File: src/rtl/tinyalu_pkg.sv
// Shared types for the TinyALU request arbiter.
// Opcode/state enums, timeout default and opcode classification.
package tinyalu_pkg;

    localparam int TIMEOUT_CYC_DEF = 31;

    typedef enum logic [2:0] {
        NO_OP  = 3'b000,
        ADD_OP = 3'b001,
        AND_OP = 3'b010,
        XOR_OP = 3'b011,
        MUL_OP = 3'b100
    } operation_t;

    typedef enum logic [1:0] {
        IDLE,
        BUSY,
        RESP
    } state_t;

    function automatic logic is_alu_op(input logic [2:0] op);
        return (op == ADD_OP) || (op == AND_OP) ||
               (op == XOR_OP) || (op == MUL_OP);
    endfunction

    function automatic logic is_illegal(input logic [2:0] op);
        return op > MUL_OP;
    endfunction

endpackage

File: src/rtl/tinyalu_rr_arb.sv
// Two-way round-robin grant; ptr holds the last requester served.
// On a tie the requester that is not ptr wins.
module tinyalu_rr_arb
(
    input  logic       clk,
    input  logic       reset,
    input  logic       en,
    input  logic [1:0] req,
    input  logic       upd,
    input  logic       upd_id,
    output logic [1:0] gnt
);

    logic ptr;

    always_ff @(posedge clk) begin
        if (reset) begin
            ptr <= 1'b1;
        end else if (upd) begin
            ptr <= upd_id;
        end
    end

    always_comb begin
        gnt = 2'b00;
        if (en) begin
            unique case (req)
                2'b01:   gnt = 2'b01;
                2'b10:   gnt = 2'b10;
                2'b11:   gnt = ptr ? 2'b01 : 2'b10;
                default: gnt = 2'b00;
            endcase
        end
    end

endmodule

File: src/rtl/tinyalu_arbiter.sv
// Shares one TinyALU between two requesters with round-robin
// grant, ALU timeout, and a held response per owner.
module tinyalu_arbiter
    import tinyalu_pkg::*;
#(
    parameter int TIMEOUT_CYC = TIMEOUT_CYC_DEF
)
(
    input  logic        clk,
    input  logic        reset,
    input  logic        req0_valid,
    output logic        req0_ready,
    input  logic [7:0]  req0_a,
    input  logic [7:0]  req0_b,
    input  logic [2:0]  req0_op,
    input  logic        req1_valid,
    output logic        req1_ready,
    input  logic [7:0]  req1_a,
    input  logic [7:0]  req1_b,
    input  logic [2:0]  req1_op,
    output logic        resp0_valid,
    input  logic        resp0_ready,
    output logic [15:0] resp0_result,
    output logic        resp0_err,
    output logic        resp1_valid,
    input  logic        resp1_ready,
    output logic [15:0] resp1_result,
    output logic        resp1_err,
    output logic        alu_start,
    output logic [2:0]  alu_op,
    output logic [7:0]  alu_a,
    output logic [7:0]  alu_b,
    input  logic        alu_done,
    input  logic [15:0] alu_result
);

    localparam int CW = $clog2(TIMEOUT_CYC + 1);

    state_t        state;
    state_t        state_n;
    logic [1:0]    gnt;
    logic          accept;
    logic          sel;
    logic [2:0]    sel_op;
    logic [7:0]    sel_a;
    logic [7:0]    sel_b;
    logic          owner;
    logic          owner_ready;
    logic          timeout_hit;
    logic [CW-1:0] cnt;
    logic [2:0]    op_q;
    logic [7:0]    a_q;
    logic [7:0]    b_q;
    logic [15:0]   result_q;
    logic          err_q;

    tinyalu_rr_arb u_rr (
        .clk    (clk),
        .reset  (reset),
        .en     (state == IDLE && !reset),
        .req    ({req1_valid, req0_valid}),
        .upd    (state == RESP && owner_ready),
        .upd_id (owner),
        .gnt    (gnt)
    );

    assign req0_ready  = gnt[0];
    assign req1_ready  = gnt[1];
    assign accept      = |gnt;
    assign sel         = gnt[1];
    assign sel_op      = sel ? req1_op : req0_op;
    assign sel_a       = sel ? req1_a  : req0_a;
    assign sel_b       = sel ? req1_b  : req0_b;
    assign owner_ready = owner ? resp1_ready : resp0_ready;
    // This BUSY cycle is the last one allowed; alu_done still wins it.
    assign timeout_hit = (cnt == CW'(TIMEOUT_CYC - 1));

    always_ff @(posedge clk) begin
        if (reset) begin
            state <= IDLE;
        end else begin
            state <= state_n;
        end
    end

    always_comb begin
        state_n = state;
        unique case (state)
            IDLE: begin
                if (accept) begin
                    state_n = is_alu_op(sel_op) ? BUSY : RESP;
                end
            end
            BUSY: begin
                if (alu_done || timeout_hit) begin
                    state_n = RESP;
                end
            end
            RESP: begin
                if (owner_ready) begin
                    state_n = IDLE;
                end
            end
            default: state_n = IDLE;
        endcase
    end

    always_ff @(posedge clk) begin
        if (reset) begin
            owner    <= 1'b0;
            op_q     <= '0;
            a_q      <= '0;
            b_q      <= '0;
            cnt      <= '0;
            result_q <= '0;
            err_q    <= 1'b0;
        end else begin
            unique case (state)
                IDLE: begin
                    if (accept) begin
                        owner    <= sel;
                        op_q     <= sel_op;
                        a_q      <= sel_a;
                        b_q      <= sel_b;
                        cnt      <= '0;
                        result_q <= '0;
                        err_q    <= is_illegal(sel_op);
                    end
                end
                BUSY: begin
                    if (alu_done) begin
                        result_q <= alu_result;
                        err_q    <= 1'b0;
                    end else if (timeout_hit) begin
                        result_q <= '0;
                        err_q    <= 1'b1;
                    end else begin
                        cnt <= cnt + CW'(1);
                    end
                end
                default: begin
                end
            endcase
        end
    end

    assign alu_start    = (state == BUSY);
    assign alu_op       = op_q;
    assign alu_a        = a_q;
    assign alu_b        = b_q;
    assign resp0_valid  = (state == RESP) && !owner;
    assign resp1_valid  = (state == RESP) && owner;
    assign resp0_result = result_q;
    assign resp1_result = result_q;
    assign resp0_err    = err_q;
    assign resp1_err    = err_q;

endmodule

File: config.mk
export PLATFORM = ihp-sg13g2
export DESIGN_NAME = tinyalu_arbiter
export DESIGN_NICKNAME = d
export VERILOG_FILES = /design/src/rtl/tinyalu_pkg.sv /design/src/rtl/tinyalu_rr_arb.sv /design/src/rtl/tinyalu_arbiter.sv
export SDC_FILE = /design/constraint.sdc
export NUM_CORES = 1
export LEC_CHECK = 0
export BUFFER_PORTS_ARGS = -buffer_cell sg13g2_buf_1
export CORE_ASPECT_RATIO = 2
export CORE_MARGIN = 20
export CORE_UTILIZATION = 35
export CTS_BUF_LIST = sg13g2_buf_4 sg13g2_buf_8
export DETAILED_ROUTE_END_ITERATION = 6
export PLACE_DENSITY = 0.61
export SLEW_MARGIN = 5
export SYNTH_ARGS = -nofsm -noshare
export SYNTH_HDL_FRONTEND = slang
export SYNTH_SLANG_ARGS = --single-unit
export TNS_END_PERCENT = 50
File: constraint.sdc
create_clock -name clk -period 1.28 [get_ports clk]
set_input_delay 0.256 -clock clk [delete_from_list [all_inputs] [get_ports clk]]
set_output_delay 0.256 -clock clk [all_outputs]
set_load 0.01 [all_outputs]
==> load_flow_metrics.sql, run 1 <==
INSERT INTO impl_metrics (metric_group, metric, value, unit) VALUES
('worst_setup_path', 'critical_path.reg2reg.startpoint', 'cnt[1]$_SDFFE_PP0P_', ''),
('worst_setup_path', 'cp-start-kind', 'flop', ''),
('timing', 'final.setup_skew', '0.002580', 'ns'),
('worst_setup_path', 'worst_r2r_path_depth', '7', ''),
('power_and_ir_drop', 'max-vdd-ir-drop', '9193', 'uV'),
('cts', 'clkTransAtPathRegs', '0.03', 'ns'),
('worst_setup_path', 'worstSetupPathType', 'reg -> out', ''),
('floorplanning', 'die_width', '117.8', 'microns'),
('yosys', 'ys_seq_area_share', '51.99', '%'),
('drt', 'number_of_drc_violations_after_detailed_routing_iteration_0', '126', ''),
('final_layout', 'fillerInstances', '732', ''),
('worst_setup_path', 'crit_end', 'req1_ready', ''),
('global_routing', 'grt_use_metal2', '18.61', '%'),
('floorplanning', 'fp.dieH', '195.7', 'microns'),
('cts', 'cts_num_sinks', '45', ''),
('floorplanning', 'core_area', '11680', 'sq um'),
('drt', 'detail_route.vias_per_cell', '4.814', ''),
('worst_setup_path', 'critical_path_required', '1.02', 'ns'),
('floorplanning', 'floorplan.initialDensity', '36.29', '%'),
('worst_setup_path', 'critPathArrivalTime', '0.95', 'ns'),
('floorplanning', 'tapcell.inserted', '0', ''),
('global_routing', 'grt_overflow', '0', ''),
('cts', 'ctsLongestPathBuffers', '2', ''),
('hold_path', 'hold_path.startpoint', 'alu_result[5]', ''),
('drt', 'wl_per_cell', '23.19', 'microns'),
('floorplanning', 'fp.dieArea', '23050', 'sq um'),
('yosys', 'synth.ff_latch_count', '45', ''),
('timing', 'fanout_violations', '0', ''),
('final_layout', 'final_cell_area', '5625', 'sq um'),
('place', 'detailed_place_hpwl', '8661', 'microns'),
('global_routing', 'grt_pass1_wl', '15520', 'microns'),
('timing', 'period_share', '93.87', '%'),
('yosys', 'synth_cell_type_count', '30', ''),
('drt', 'detail-route-antenna-nets', '0', ''),
('worst_setup_path', 'critical_path.reg2reg.endpoint', 'resp0_result[9]$_SDFFE_PP0P_', ''),
('cts', 'tritoncts', 'built', ''),
('yosys', 'synth_warnings', '1', ''),
('outcome', 'run_status', 'finished, final reports clean', ''),
('job', 'cap_violations', '0', ''),
('place', 'placed_cell_area', '5342', 'sq um'),
('yosys', 'syn_area_per_cell', '15.65', 'sq um'),
('final_layout', 'postLayoutCoreUtil', '48.14', '%'),
('cts', 'clkLatencyLatePin', '0.18', 'ns'),
('place', 'input_output_buffers', '118', ''),
('floorplanning', 'io-pin-count', '119', ''),
('worst_setup_path', 'cp_top_family', 'buffers and inverters', ''),
('timing', 'setup_viol', '0', ''),
('cts', 'cts_htree_levels', '3', ''),
('worst_setup_path', 'worstSetupStartpoint', 'state[1]$_SDFFE_PP0P_', ''),
('final_layout', 'area_growth_syn_to_layout', '32.65', '%'),
('worst_setup_path', 'cp_slowest_stage_delay', '0.21', 'ns'),
('power_and_ir_drop', 'power_leakage', '0.3965', 'uW'),
('worst_setup_path', 'ff_to_ff_setup_slack', '0.11', 'ns'),
('global_routing', 'number_of_global_route_vias_before_repair', '2233', ''),
('cts', 'cts_root_buf', 'buf_8', ''),
('power_and_ir_drop', 'power_density', '719.1', 'nW/um^2'),
('global_routing', 'metal4_usage', '0', '%'),
('place', 'finalWeightedCongestion', '0.5394', ''),
('floorplanning', 'fp-row-count', '40', ''),
('global_routing', 'global_route.peak_usage_layer', 'Metal2', ''),
('worst_setup_path', 'worst-path-stages', '5', ''),
('final_layout', 'n_antenna_cell', '0', ''),
('global_routing', 'grt_antenna_before_repair', '0', ''),
('worst_setup_path', 'critPathMaxFanout', '7', ''),
('timing', 'worstMarginPinSlew', '0.2381', 'ns'),
('worst_setup_path', 'cell_by_cell_trace_of_the_critical_path', 'nor3_2 > nand3_1 > buf_4 > inv_1 > buf_1', ''),
('drt', 'route.detailed.drc', '0', ''),
('cts', 'cts-buffers-inserted', '9', ''),
('hold_path', 'hold_path_class', 'in -> reg', ''),
('global_routing', 'metal3_usage', '8.029', '%'),
('worst_setup_path', 'critical-path-slowest-cell', 'dfrbpq_2', '');
power breakdown:
| part | total (uW) | switching [uW] | internal (uW) |
|---|---|---|---|
| logic | 887 | 464 | 423 |
| clock network | 889 | 366 | 523 |
| registers | 2270 | 87.2 | 2180 |
| total | 4040 | 917 | 3130 |
state kept, by name (all words and copies together), names as in the netlist:
register and flops:
resp0_result 16, u_rr.ptr 1, alu_op 3, cnt 5, owner 1, resp0_err 1, alu_b 8, state 2
alu_a 8
per-layer routing:
layer / wire length [microns] / share of wire (%)
Metal2: 6235 / 61
Metal5: 0 / 0
Metal4: 69 / 0.67
Metal3: 3944 / 38
synthesized netlist by cell type:
cell | number | area [sq um]
a21o_1 | 1 | 12.70
a21oi_1 | 15 | 136.1
a21oi_2 | 7 | 101.6
a221oi_1 | 1 | 14.52
a22oi_1 | 1 | 10.85
and2_1 | 5 | 45.36
and2_2 | 1 | 10.89
buf_1 | 22 | 159.7
buf_2 | 8 | 72.58
buf_4 | 2 | 29.03
buf_8 | 1 | 23.59
dfrbpq_1 | 45 | 2204
inv_1 | 5 | 27.22
inv_4 | 1 | 10.89
mux2_1 | 5 | 90.72
nand2_1 | 24 | 174.2
nand2b_1 | 22 | 199.6
nand3_1 | 3 | 27.22
nand3b_1 | 2 | 25.40
nand4_1 | 1 | 10.89
nor2_1 | 42 | 304.8
nor2b_1 | 4 | 36.29
nor2b_2 | 1 | 12.70
nor3_1 | 21 | 190.5
nor3_2 | 1 | 16.33
o21ai_1 | 23 | 208.7
or2_1 | 2 | 18.14
tiehi | 1 | 7.258
xnor2_1 | 1 | 14.52
xor2_1 | 3 | 43.55
logic make-up after synthesis:
family / after synthesis / synth area share [%]
AOI/OAI and AO/OA: 48 / 11.42
xor gates and xnor gates: 4 / 1.369
buffers and inverters: 39 / 7.617
DFF: 45 / 51.99
muxes: 5 / 2.140
other: 1 / 0.1712
and+or+nand+nor: 129 / 25.29
worst register-to-register path, stage delays in order (launching register included):
cell and delay [ns]:
dfrbpq_1 0.20, and2_2 0.12, nand4_1 0.13, a221oi_1 0.19
buf_2 0.14, buf_2 0.12, nand2b_1 0.09, a21oi_2 0.05
timing repair:
action,CTS,global route
hold buffers,0,0
setup buffers,0,6
resized for setup,0,4
endpoints found under the setup margin,0,15
worst min path at each step:
stage | depth (start not counted) | end | slack, ns
finish | 3 | resp0_result[5]$_SDFFE_PP0P_ | 0.25
global route | 3 | resp0_result[1]$_SDFFE_PP0P_ | 0.24
CTS | 3 | resp0_result[7]$_SDFFE_PP0P_ | 0.24
detailed placement | 2 | resp0_result[1]$_SDFFE_PP0P_ | 0.30
global placement | 2 | resp0_result[8]$_SDFFE_PP0P_ | 0.29
floorplan | 2 | cnt[4]$_SDFFE_PP0P_ | 0.30
cell type report:
type | instances | area [sq um] | share of cell area [%]
flip-flops and latches | 45 | 2206 | 39.23
inverters | 6 | 38.10 | 0.6774
repair buffers | 148 | 1119 | 19.90
tie cells | 45 | 326.6 | 5.806
multi-input cells | 186 | 1706 | 30.32
clock buffers | 9 | 212.3 | 3.774
clock inverters | 3 | 16.33 | 0.2903
cells in the final DEF (no fill, tap or decap), types with 7 or more instances in the layout:
| cell type | netlist | layout |
|---|---|---|
| a21oi_1 | 15 | 15 |
| buf_8 | 1 | 9 |
| nand2_1 | 24 | 24 |
| o21ai_1 | 23 | 23 |
| nand2b_1 | 22 | 22 |
| a21oi_2 | 7 | 7 |
| nor3_1 | 21 | 21 |
| buf_1 | 22 | 138 |
| nor2_1 | 42 | 42 |
| dfrbpq_1 | 45 | 44 |
| inv_1 | 5 | 8 |
| tiehi | 1 | 45 |
per-stage QoR:
stage | setup WS [ns] | std cells | hold WS [ns] | power [uW] | TNS [ns]
2_1_floorplan | 0.2117 | 315 | 0.2987 | 2860 | 0
6_report | 0.07848 | 442 | 0.2480 | 4045 | 0
4_1_cts | 0.002499 | 436 | 0.2387 | 4069 | 0
3_3_place_gp | 0.07632 | 424 | 0.2940 | 3152 | 0
5_1_grt | -0.001821 | 442 | 0.2417 | 4238 | -0.001821
3_5_place_dp | 0.05518 | 424 | 0.2980 | 3163 | 0
No activity file was read; power rests on OpenSTA's default activity.
==> run 2, diff against run 1 <==
--- a/config.mk
+++ b/config.mk
@@ -5,12 +5,13 @@
 export SDC_FILE = /design/constraint.sdc
 export NUM_CORES = 1
 export LEC_CHECK = 0
-export BUFFER_PORTS_ARGS = -buffer_cell sg13g2_buf_1
+export BUFFER_PORTS_ARGS = -buffer_cell sg13g2_buf_2
 export CORE_ASPECT_RATIO = 2
 export CORE_MARGIN = 20
 export CORE_UTILIZATION = 35
 export CTS_BUF_LIST = sg13g2_buf_4 sg13g2_buf_8
 export DETAILED_ROUTE_END_ITERATION = 6
+export GPL_ROUTABILITY_DRIVEN = 0
 export PLACE_DENSITY = 0.61
 export SLEW_MARGIN = 5
 export SYNTH_ARGS = -nofsm -noshare
==> load_flow_metrics.sql, run 2 (synthesis gave the netlist of run 1 again) <==
INSERT INTO impl_metrics (metric_group, metric, value, unit) VALUES
('final_layout', 'fillerInstances', '736', ''),
('global_routing', 'groute.usage.overall', '6.497', '%'),
('final_layout', 'drive_gt1_share', '34.17', '%'),
('final_layout', 'n_antenna_cell', '0', ''),
('place', 'dp_worst_setup_slack', '0.07114', 'ns'),
('timing', 'final.setup_skew', '0.003849', 'ns'),
('worst_setup_path', 'worstSetupPathType', 'reg -> out', ''),
('drt', 'drt_first_pass_iters', '4', ''),
('final_layout', 'layout.cells.most_common', 'buf_2', ''),
('worst_setup_path', 'cp-start-kind', 'flop', ''),
('cts', 'ctsLongestPathBuffers', '2', ''),
('cts', 'clkTransAtPathRegs', '0.03', 'ns'),
('final_layout', 'postLayoutCoreUtil', '49.75', '%'),
('cts', 'cts_htree_levels', '3', ''),
('final_layout', 'largest_register_ffs', '16', ''),
('hold_path', 'hold_path_class', 'in -> reg', ''),
('power_and_ir_drop', 'power_density', '707.4', 'nW/um^2'),
('final_layout', 'multi_input_comb_area', '1706', 'sq um'),
('power_and_ir_drop', 'max-vdd-ir-drop', '8550', 'uV'),
('global_routing', 'grt_max_degree', '9', ''),
('final_layout', 'layout.area.seq', '2206', 'sq um'),
('power_and_ir_drop', 'switching_share', '22.40', '%'),
('job', 'cap_violations', '0', ''),
('floorplanning', 'die_width', '117.8', 'microns'),
('floorplanning', 'fp.dieArea', '23050', 'sq um'),
('power_and_ir_drop', 'net-switching-power', '921.3', 'uW'),
('timing', 'max_freq', '0.8361', 'GHz'),
('drt', 'detail_route.vias_per_cell', '4.854', ''),
('timing', 'period_needed', '1.196', 'ns'),
('floorplanning', 'floorplan.initialDensity', '36.29', '%'),
('final_layout', 'area_growth_syn_to_layout', '37.10', '%'),
('timing', 'finalMaxSlewViolations', '0', ''),
('floorplanning', 'core_area', '11680', 'sq um'),
('power_and_ir_drop', 'report.power.total', '4112', 'uW'),
('drt', 'number_of_drc_violations_after_detailed_routing_iteration_0', '111', ''),
('timing', 'setup_repair_after_global_routing_missed_its_margin', 'yes', ''),
('floorplanning', 'io-pin-count', '119', ''),
('floorplanning', 'fp.dieH', '195.7', 'microns'),
('floorplanning', 'tapcell.inserted', '0', ''),
('cts', 'cts_hold_buf', '0', ''),
('global_routing', 'grt_antenna_before_repair', '0', ''),
('worst_setup_path', 'critPathArrivalTime', '0.94', 'ns'),
('power_and_ir_drop', 'clock_power_share', '21.6', '%'),
('final_layout', 'nets', '499', ''),
('worst_setup_path', 'ff_to_ff_setup_slack', '0.09', 'ns'),
('place', 'detailed_place_hpwl', '8834', 'microns'),
('drt', 'vias', '2131', ''),
('power_and_ir_drop', 'power_report.internal_total', '3191', 'uW'),
('timing', 'timing.final.hold_violations', '0', ''),
('cts', 'cts-buffers-inserted', '9', ''),
('drt', 'route.detailed.drc', '0', ''),
('drt', 'detail-route-antenna-nets', '0', ''),
('power_and_ir_drop', 'part_of_the_total_power_dissipated_in_sequential_elements', '55.3', '%'),
('timing', 'post-route-worst-setup-slack', '0.08402', 'ns'),
('worst_setup_path', 'critical_path.endpoint_type', 'primary output', ''),
('drt', 'detail_route.wirelength', '10520', 'microns'),
('timing', 'hold_ws', '0.2496', 'ns'),
('timing', 'worstMarginPinSlew', '0.2403', 'ns'),
('global_routing', 'grt_pass1_wl', '15700', 'microns'),
('outcome', 'run_status', 'finished, final reports clean', ''),
('global_routing', 'number_of_global_route_vias_before_repair', '2229', ''),
('place', 'input_output_buffers', '118', ''),
('timing', 'tns', '0', 'ns'),
('timing', 'fanout_violations', '0', ''),
('cts', 'cts_root_buf', 'buf_8', ''),
('cts', 'tritoncts', 'built', ''),
('global_routing', 'grt_overflow', '0', ''),
('floorplanning', 'fp-row-count', '40', ''),
('timing', 'period_share', '93.44', '%'),
('power_and_ir_drop', 'combinational_share_of_power', '23.2', '%'),
('power_and_ir_drop', 'power_leakage', '0.3911', 'uW'),
('worst_setup_path', 'critical_path_required', '1.02', 'ns'),
('drt', 'wl_per_cell', '23.97', 'microns'),
('worst_setup_path', 'critPathMaxFanout', '4', ''),
('timing', 'slew_headroom', '90.42', '%'),
('cts', 'cts_num_sinks', '45', ''),
('final_layout', 'mostFrequentLayoutCells', '125 x buf_2, 45 x tiehi, 44 x dfrbpq_1', ''),
('cts', 'clkLatencyLatePin', '0.18', 'ns'),
('timing', 'setup_viol', '0', '');
-- run 2: timing repair --
item	CTS	global route
setup endpoints to repair	0	17
setup buffers	0	4
gates resized for setup	0	5
-- run 2: critical path, cell delays in order, from the launching register on --
cell and delay [ns]:
dfrbpq_1 0.20, nor3_2 0.15, buf_1 0.11, nand3_1 0.08, buf_4 0.09, inv_1 0.05
buf_2 0.09
-- run 2: power by group through the flow --
| stage | Clock [uW] | Sequential (uW) | Combinational (uW) |
|---|---|---|---|
| after floorplan | 0 | 2300 | 556 |
| after global placement | 0 | 2290 | 923 |
| after detailed placement | 0 | 2290 | 936 |
| after CTS | 920 | 2270 | 938 |
| after global routing | 972 | 2290 | 1060 |
| final | 888 | 2270 | 952 |
-- run 2: per-layer routing --
| layer | track usage, % | wire [microns] |
|---|---|---|
| Metal5 | 0 | 0 |
| Metal4 | 0 | 135 |
| Metal3 | 8.462 | 3965 |
| Metal2 | 18.81 | 6422 |
-- run 2: final timing paths --
| kind | from | to | cells after the start |
|---|---|---|---|
| setup / recovery | state[0]$_SDFFE_PP0P_ | req1_ready | 6 |
| hold / removal | alu_result[1] | resp0_result[1]$_SDFFE_PP0P_ | 3 |
| setup reg to reg | state[0]$_SDFFE_PP0P_ | alu_a[1]$_SDFFE_PP0P_ | 9 |
| hold reg to reg | resp0_result[6]$_SDFFE_PP0P_ | resp0_result[6]$_SDFFE_PP0P_ | 2 |
-- run 2: through the flow --
stage / instances / cell area [sq um]
after global placement: 423 / 5538
after global routing: 439 / 5813
after CTS: 435 / 5766
after floorplan: 315 / 4560
final: 439 / 5813
after detailed placement: 423 / 5538
-- run 2: final cells by class --
type | count | area share, %
clock inverters | 3 | 0.2809
tie cells | 45 | 5.618
clock buffers | 9 | 3.652
repair buffers | 145 | 22.50
inverters | 6 | 0.6554
flip-flops and latches | 45 | 37.95
multi-input cells | 186 | 29.34
==> run 3, diff against run 2 <==
--- a/config.mk
+++ b/config.mk
@@ -12,9 +12,10 @@
 export CTS_BUF_LIST = sg13g2_buf_4 sg13g2_buf_8
 export DETAILED_ROUTE_END_ITERATION = 6
 export GPL_ROUTABILITY_DRIVEN = 0
-export PLACE_DENSITY = 0.61
+export PLACE_DENSITY = 0.6
 export SLEW_MARGIN = 5
 export SYNTH_ARGS = -nofsm -noshare
 export SYNTH_HDL_FRONTEND = slang
+export SYNTH_HIERARCHICAL = 1
 export SYNTH_SLANG_ARGS = --single-unit
 export TNS_END_PERCENT = 50
==> load_flow_metrics.sql, run 3 <==
INSERT INTO impl_metrics (metric_group, metric, value, unit) VALUES
('timing', 'setup_repair_after_global_routing_missed_its_margin', 'yes', ''),
('final_layout', 'layout.cells.most_common', 'buf_2', ''),
('drt', 'route.detailed.drc', '0', ''),
('final_layout', 'postLayoutCoreUtil', '51.65', '%'),
('global_routing', 'grt_overflow', '0', ''),
('drt', 'wl_per_cell', '23.90', 'microns'),
('power_and_ir_drop', 'power_density', '573.9', 'nW/um^2'),
('timing', 'hold_ws', '0.2505', 'ns'),
('timing', 'tns', '0', 'ns'),
('yosys', 'post_synth_xor_area_fraction', '0', '%'),
('final_layout', 'fillerInstances', '761', ''),
('drt', 'detail-route-antenna-nets', '0', ''),
('timing', 'period_share', '98.67', '%'),
('yosys', 'synth_cell_type_count', '29', ''),
('cts', 'cts-buffers-inserted', '9', ''),
('power_and_ir_drop', 'part_of_the_total_power_dissipated_in_sequential_elements', '57.4', '%'),
('drt', 'drt_first_pass_iters', '4', ''),
('cts', 'clkLatencyLatePin', '0.18', 'ns'),
('drt', 'vias', '2299', ''),
('cts', 'cts_num_sinks', '45', ''),
('floorplanning', 'io-pin-count', '119', ''),
('cts', 'tritoncts', 'built', ''),
('cts', 'cts_htree_levels', '3', ''),
('final_layout', 'area_growth_syn_to_layout', '43.67', '%'),
('place', 'detailed_place_hpwl', '9041', 'microns'),
('floorplanning', 'core_area', '12270', 'sq um'),
('floorplanning', 'floorplan.initialDensity', '35.95', '%'),
('timing', 'finalMaxSlewViolations', '0', ''),
('yosys', 'fraction_of_synthesized_cell_area_taken_by_the_top_area_cell_type', '49.96', '%'),
('cts', 'clkTransAtPathRegs', '0.03', 'ns'),
('floorplanning', 'die_width', '119.4', 'microns'),
('yosys', 'synthesis.instances', '273', ''),
('floorplanning', 'fp.dieArea', '23730', 'sq um'),
('power_and_ir_drop', 'power_leakage', '0.4011', 'uW'),
('worst_setup_path', 'critPathArrivalTime', '1.30', 'ns'),
('yosys', 'synth.largest_area_cell', 'dfrbpq_1', ''),
('place', 'placed_cell_area', '5897', 'sq um'),
('power_and_ir_drop', 'clock_power_share', '24.5', '%'),
('final_layout', 'nets', '522', ''),
('yosys', 'dominant_combinational_cell_family_by_area_after_synthesis', 'simple AND/OR/NAND/NOR gates', ''),
('yosys', 'ys.flop_type', 'dfrbpq_1', ''),
('yosys', 'commonest_cells_in_the_synthesized_netlist', '45 x dfrbpq_1, 41 x nor2_1, 25 x buf_1, 25 x nor3_1', ''),
('global_routing', 'grt_max_degree', '9', ''),
('yosys', 'synth.cell_area', '4413', 'sq um'),
('timing', 'max_freq', '0.7918', 'GHz'),
('final_layout', 'final_cell_area', '6340', 'sq um'),
('yosys', 'yosys-top-cells-area', 'dfrbpq_1 50%, mux2_1 9.9%, nor2_1 6.7%, nor3_1 5.1%, a21oi_1 4.9%', ''),
('power_and_ir_drop', 'max-vdd-ir-drop', '6461', 'uV'),
('yosys', 'synth.ff_latch_count', '45', ''),
('hold_path', 'hold_path_class', 'in -> reg', ''),
('global_routing', 'groute.usage.overall', '6.487', '%'),
('power_and_ir_drop', 'net-switching-power', '717.4', 'uW'),
('yosys', 'synth_warnings', '4', ''),
('floorplanning', 'fp.dieH', '198.8', 'microns'),
('yosys', 'share_of_synthesized_area_spent_on_multiplexers', '9.869', '%'),
('timing', 'slew_headroom', '91.99', '%'),
('power_and_ir_drop', 'power_report.internal_total', '2921', 'uW'),
('floorplanning', 'tapcell.inserted', '0', ''),
('power_and_ir_drop', 'combinational_share_of_power', '18.1', '%'),
('final_layout', 'drive_gt1_share', '35.93', '%'),
('cts', 'cts_hold_buf', '0', ''),
('floorplanning', 'fp-row-count', '41', ''),
('timing', 'fanout_violations', '0', ''),
('worst_setup_path', 'cp-start-kind', 'flop', ''),
('worst_setup_path', 'critical_path_required', '1.32', 'ns'),
('worst_setup_path', 'critical_path.endpoint_type', 'flop', ''),
('timing', 'timing.final.hold_violations', '0', ''),
('outcome', 'run_status', 'finished, final reports clean', ''),
('final_layout', 'n_antenna_cell', '0', ''),
('worst_setup_path', 'critPathMaxFanout', '4', ''),
('yosys', 'ys_seq_area_share', '49.96', '%'),
('job', 'cap_violations', '0', ''),
('yosys', 'synthMostInstantiatedCell', 'dfrbpq_1', ''),
('drt', 'number_of_drc_violations_after_detailed_routing_iteration_0', '77', ''),
('timing', 'period_needed', '1.263', 'ns'),
('timing', 'setup_viol', '0', ''),
('power_and_ir_drop', 'switching_share', '19.72', '%'),
('cts', 'ctsLongestPathBuffers', '2', ''),
('drt', 'detail_route.vias_per_cell', '4.976', ''),
('yosys', 'synthesized_area_fraction_occupied_by_ao_oa_aoi_and_oai_cells', '7.071', '%'),
('final_layout', 'mostFrequentLayoutCells', '125 x buf_2, 45 x tiehi, 43 x dfrbpq_1', ''),
('timing', 'worstMarginPinSlew', '0.2007', 'ns'),
('place', 'input_output_buffers', '118', ''),
('cts', 'cts_root_buf', 'buf_8', ''),
('timing', 'final.setup_skew', '0.002879', 'ns'),
('worst_setup_path', 'worstSetupPathType', 'reg -> reg', ''),
('power_and_ir_drop', 'report.power.total', '3638', 'uW'),
('yosys', 'syn_area_per_cell', '16.16', 'sq um'),
('global_routing', 'grt_pass1_wl', '16320', 'microns'),
('yosys', 'synth_simple_gate_area_share', '25.04', '%'),
('drt', 'detail_route.wirelength', '11040', 'microns'),
('global_routing', 'number_of_global_route_vias_before_repair', '2398', ''),
('final_layout', 'largest_register_ffs', '16', ''),
('global_routing', 'grt_antenna_before_repair', '0', '');
==> run 3: power groups by stage <==
stage | clock network (uW) | registers [uW] | logic [uW]
floorplan | 0 | 2120 | 320
CTS | 916 | 2090 | 614
finish | 890 | 2090 | 659
detailed placement | 0 | 2110 | 600
global route | 972 | 2100 | 721
global placement | 0 | 2100 | 595
==> run 3: timing repair <==
action	4_1_cts	5_1_grt
endpoints found under the setup margin	1	43
gates resized for setup	5	19
setup buffers	6	4
hold endpoints to repair	0	0
pin swaps	3	21
==> run 3: logic make-up (layout without fill, tap and decap cells) <==
family	Yosys count	after routing
muxes	24	24
AOI/OAI and AO/OA	32	32
and+or+nand+nor	131	131
other	2	45
DFF	45	45
buffers and inverters	39	185
==> run 3: critical path, cell delays in order (launching register included) <==
cell	delay, ns
dfrbpq_2	0.19
nor3_2	0.13
nand2_2	0.07
a21oi_2	0.08
buf_1	0.09
mux2_2	0.20
or2_1	0.11
mux2_1	0.13
a221oi_1	0.12
==> run 3: layout make-up <==
type                       count  area [sq um]  area share, %
clock inverter                 3         16.33         0.2576
multi-input combinational    187          1918          30.25
clock buffer                   9         212.3          3.349
sequential                    45          2208          34.83
tie                           45         326.6          5.152
timing repair buffer         167          1620          25.56
inverter                       6         38.10         0.6010
==> run 3: per-layer routing <==
layer	global-route usage [%]	part of all wire [%]	wire (microns)	vias to the layer above
Metal5	0	0	0	-
Metal1	-	-	-	1272
Metal3	8.847	40	4443	26
Metal2	18.28	58	6455	1001
Metal4	0	1.3	141	0
==> run 3: stage by stage <==
step	instances	setup WS (ns)
finish	462	0.01700
CTS	458	0.01062
floorplan	316	-0.05078
detailed placement	440	-0.1097
global route	462	-0.04785
global placement	440	-0.06315
==> run 3: final timing paths <==
check	startpoint	end	slack, ns	cells past startpoint
setup reg to reg	state[0]$_SDFFE_PP0P_	state[0]$_SDFFE_PP0P_	0.02	8
setup / recovery	state[0]$_SDFFE_PP0P_	state[0]$_SDFFE_PP0P_	0.02	8
hold / removal	alu_result[11]	resp0_result[11]$_SDFFE_PP0P_	0.25	3
hold reg to reg	resp0_result[14]$_SDFFE_PP0P_	resp0_result[14]$_SDFFE_PP0P_	0.31	2
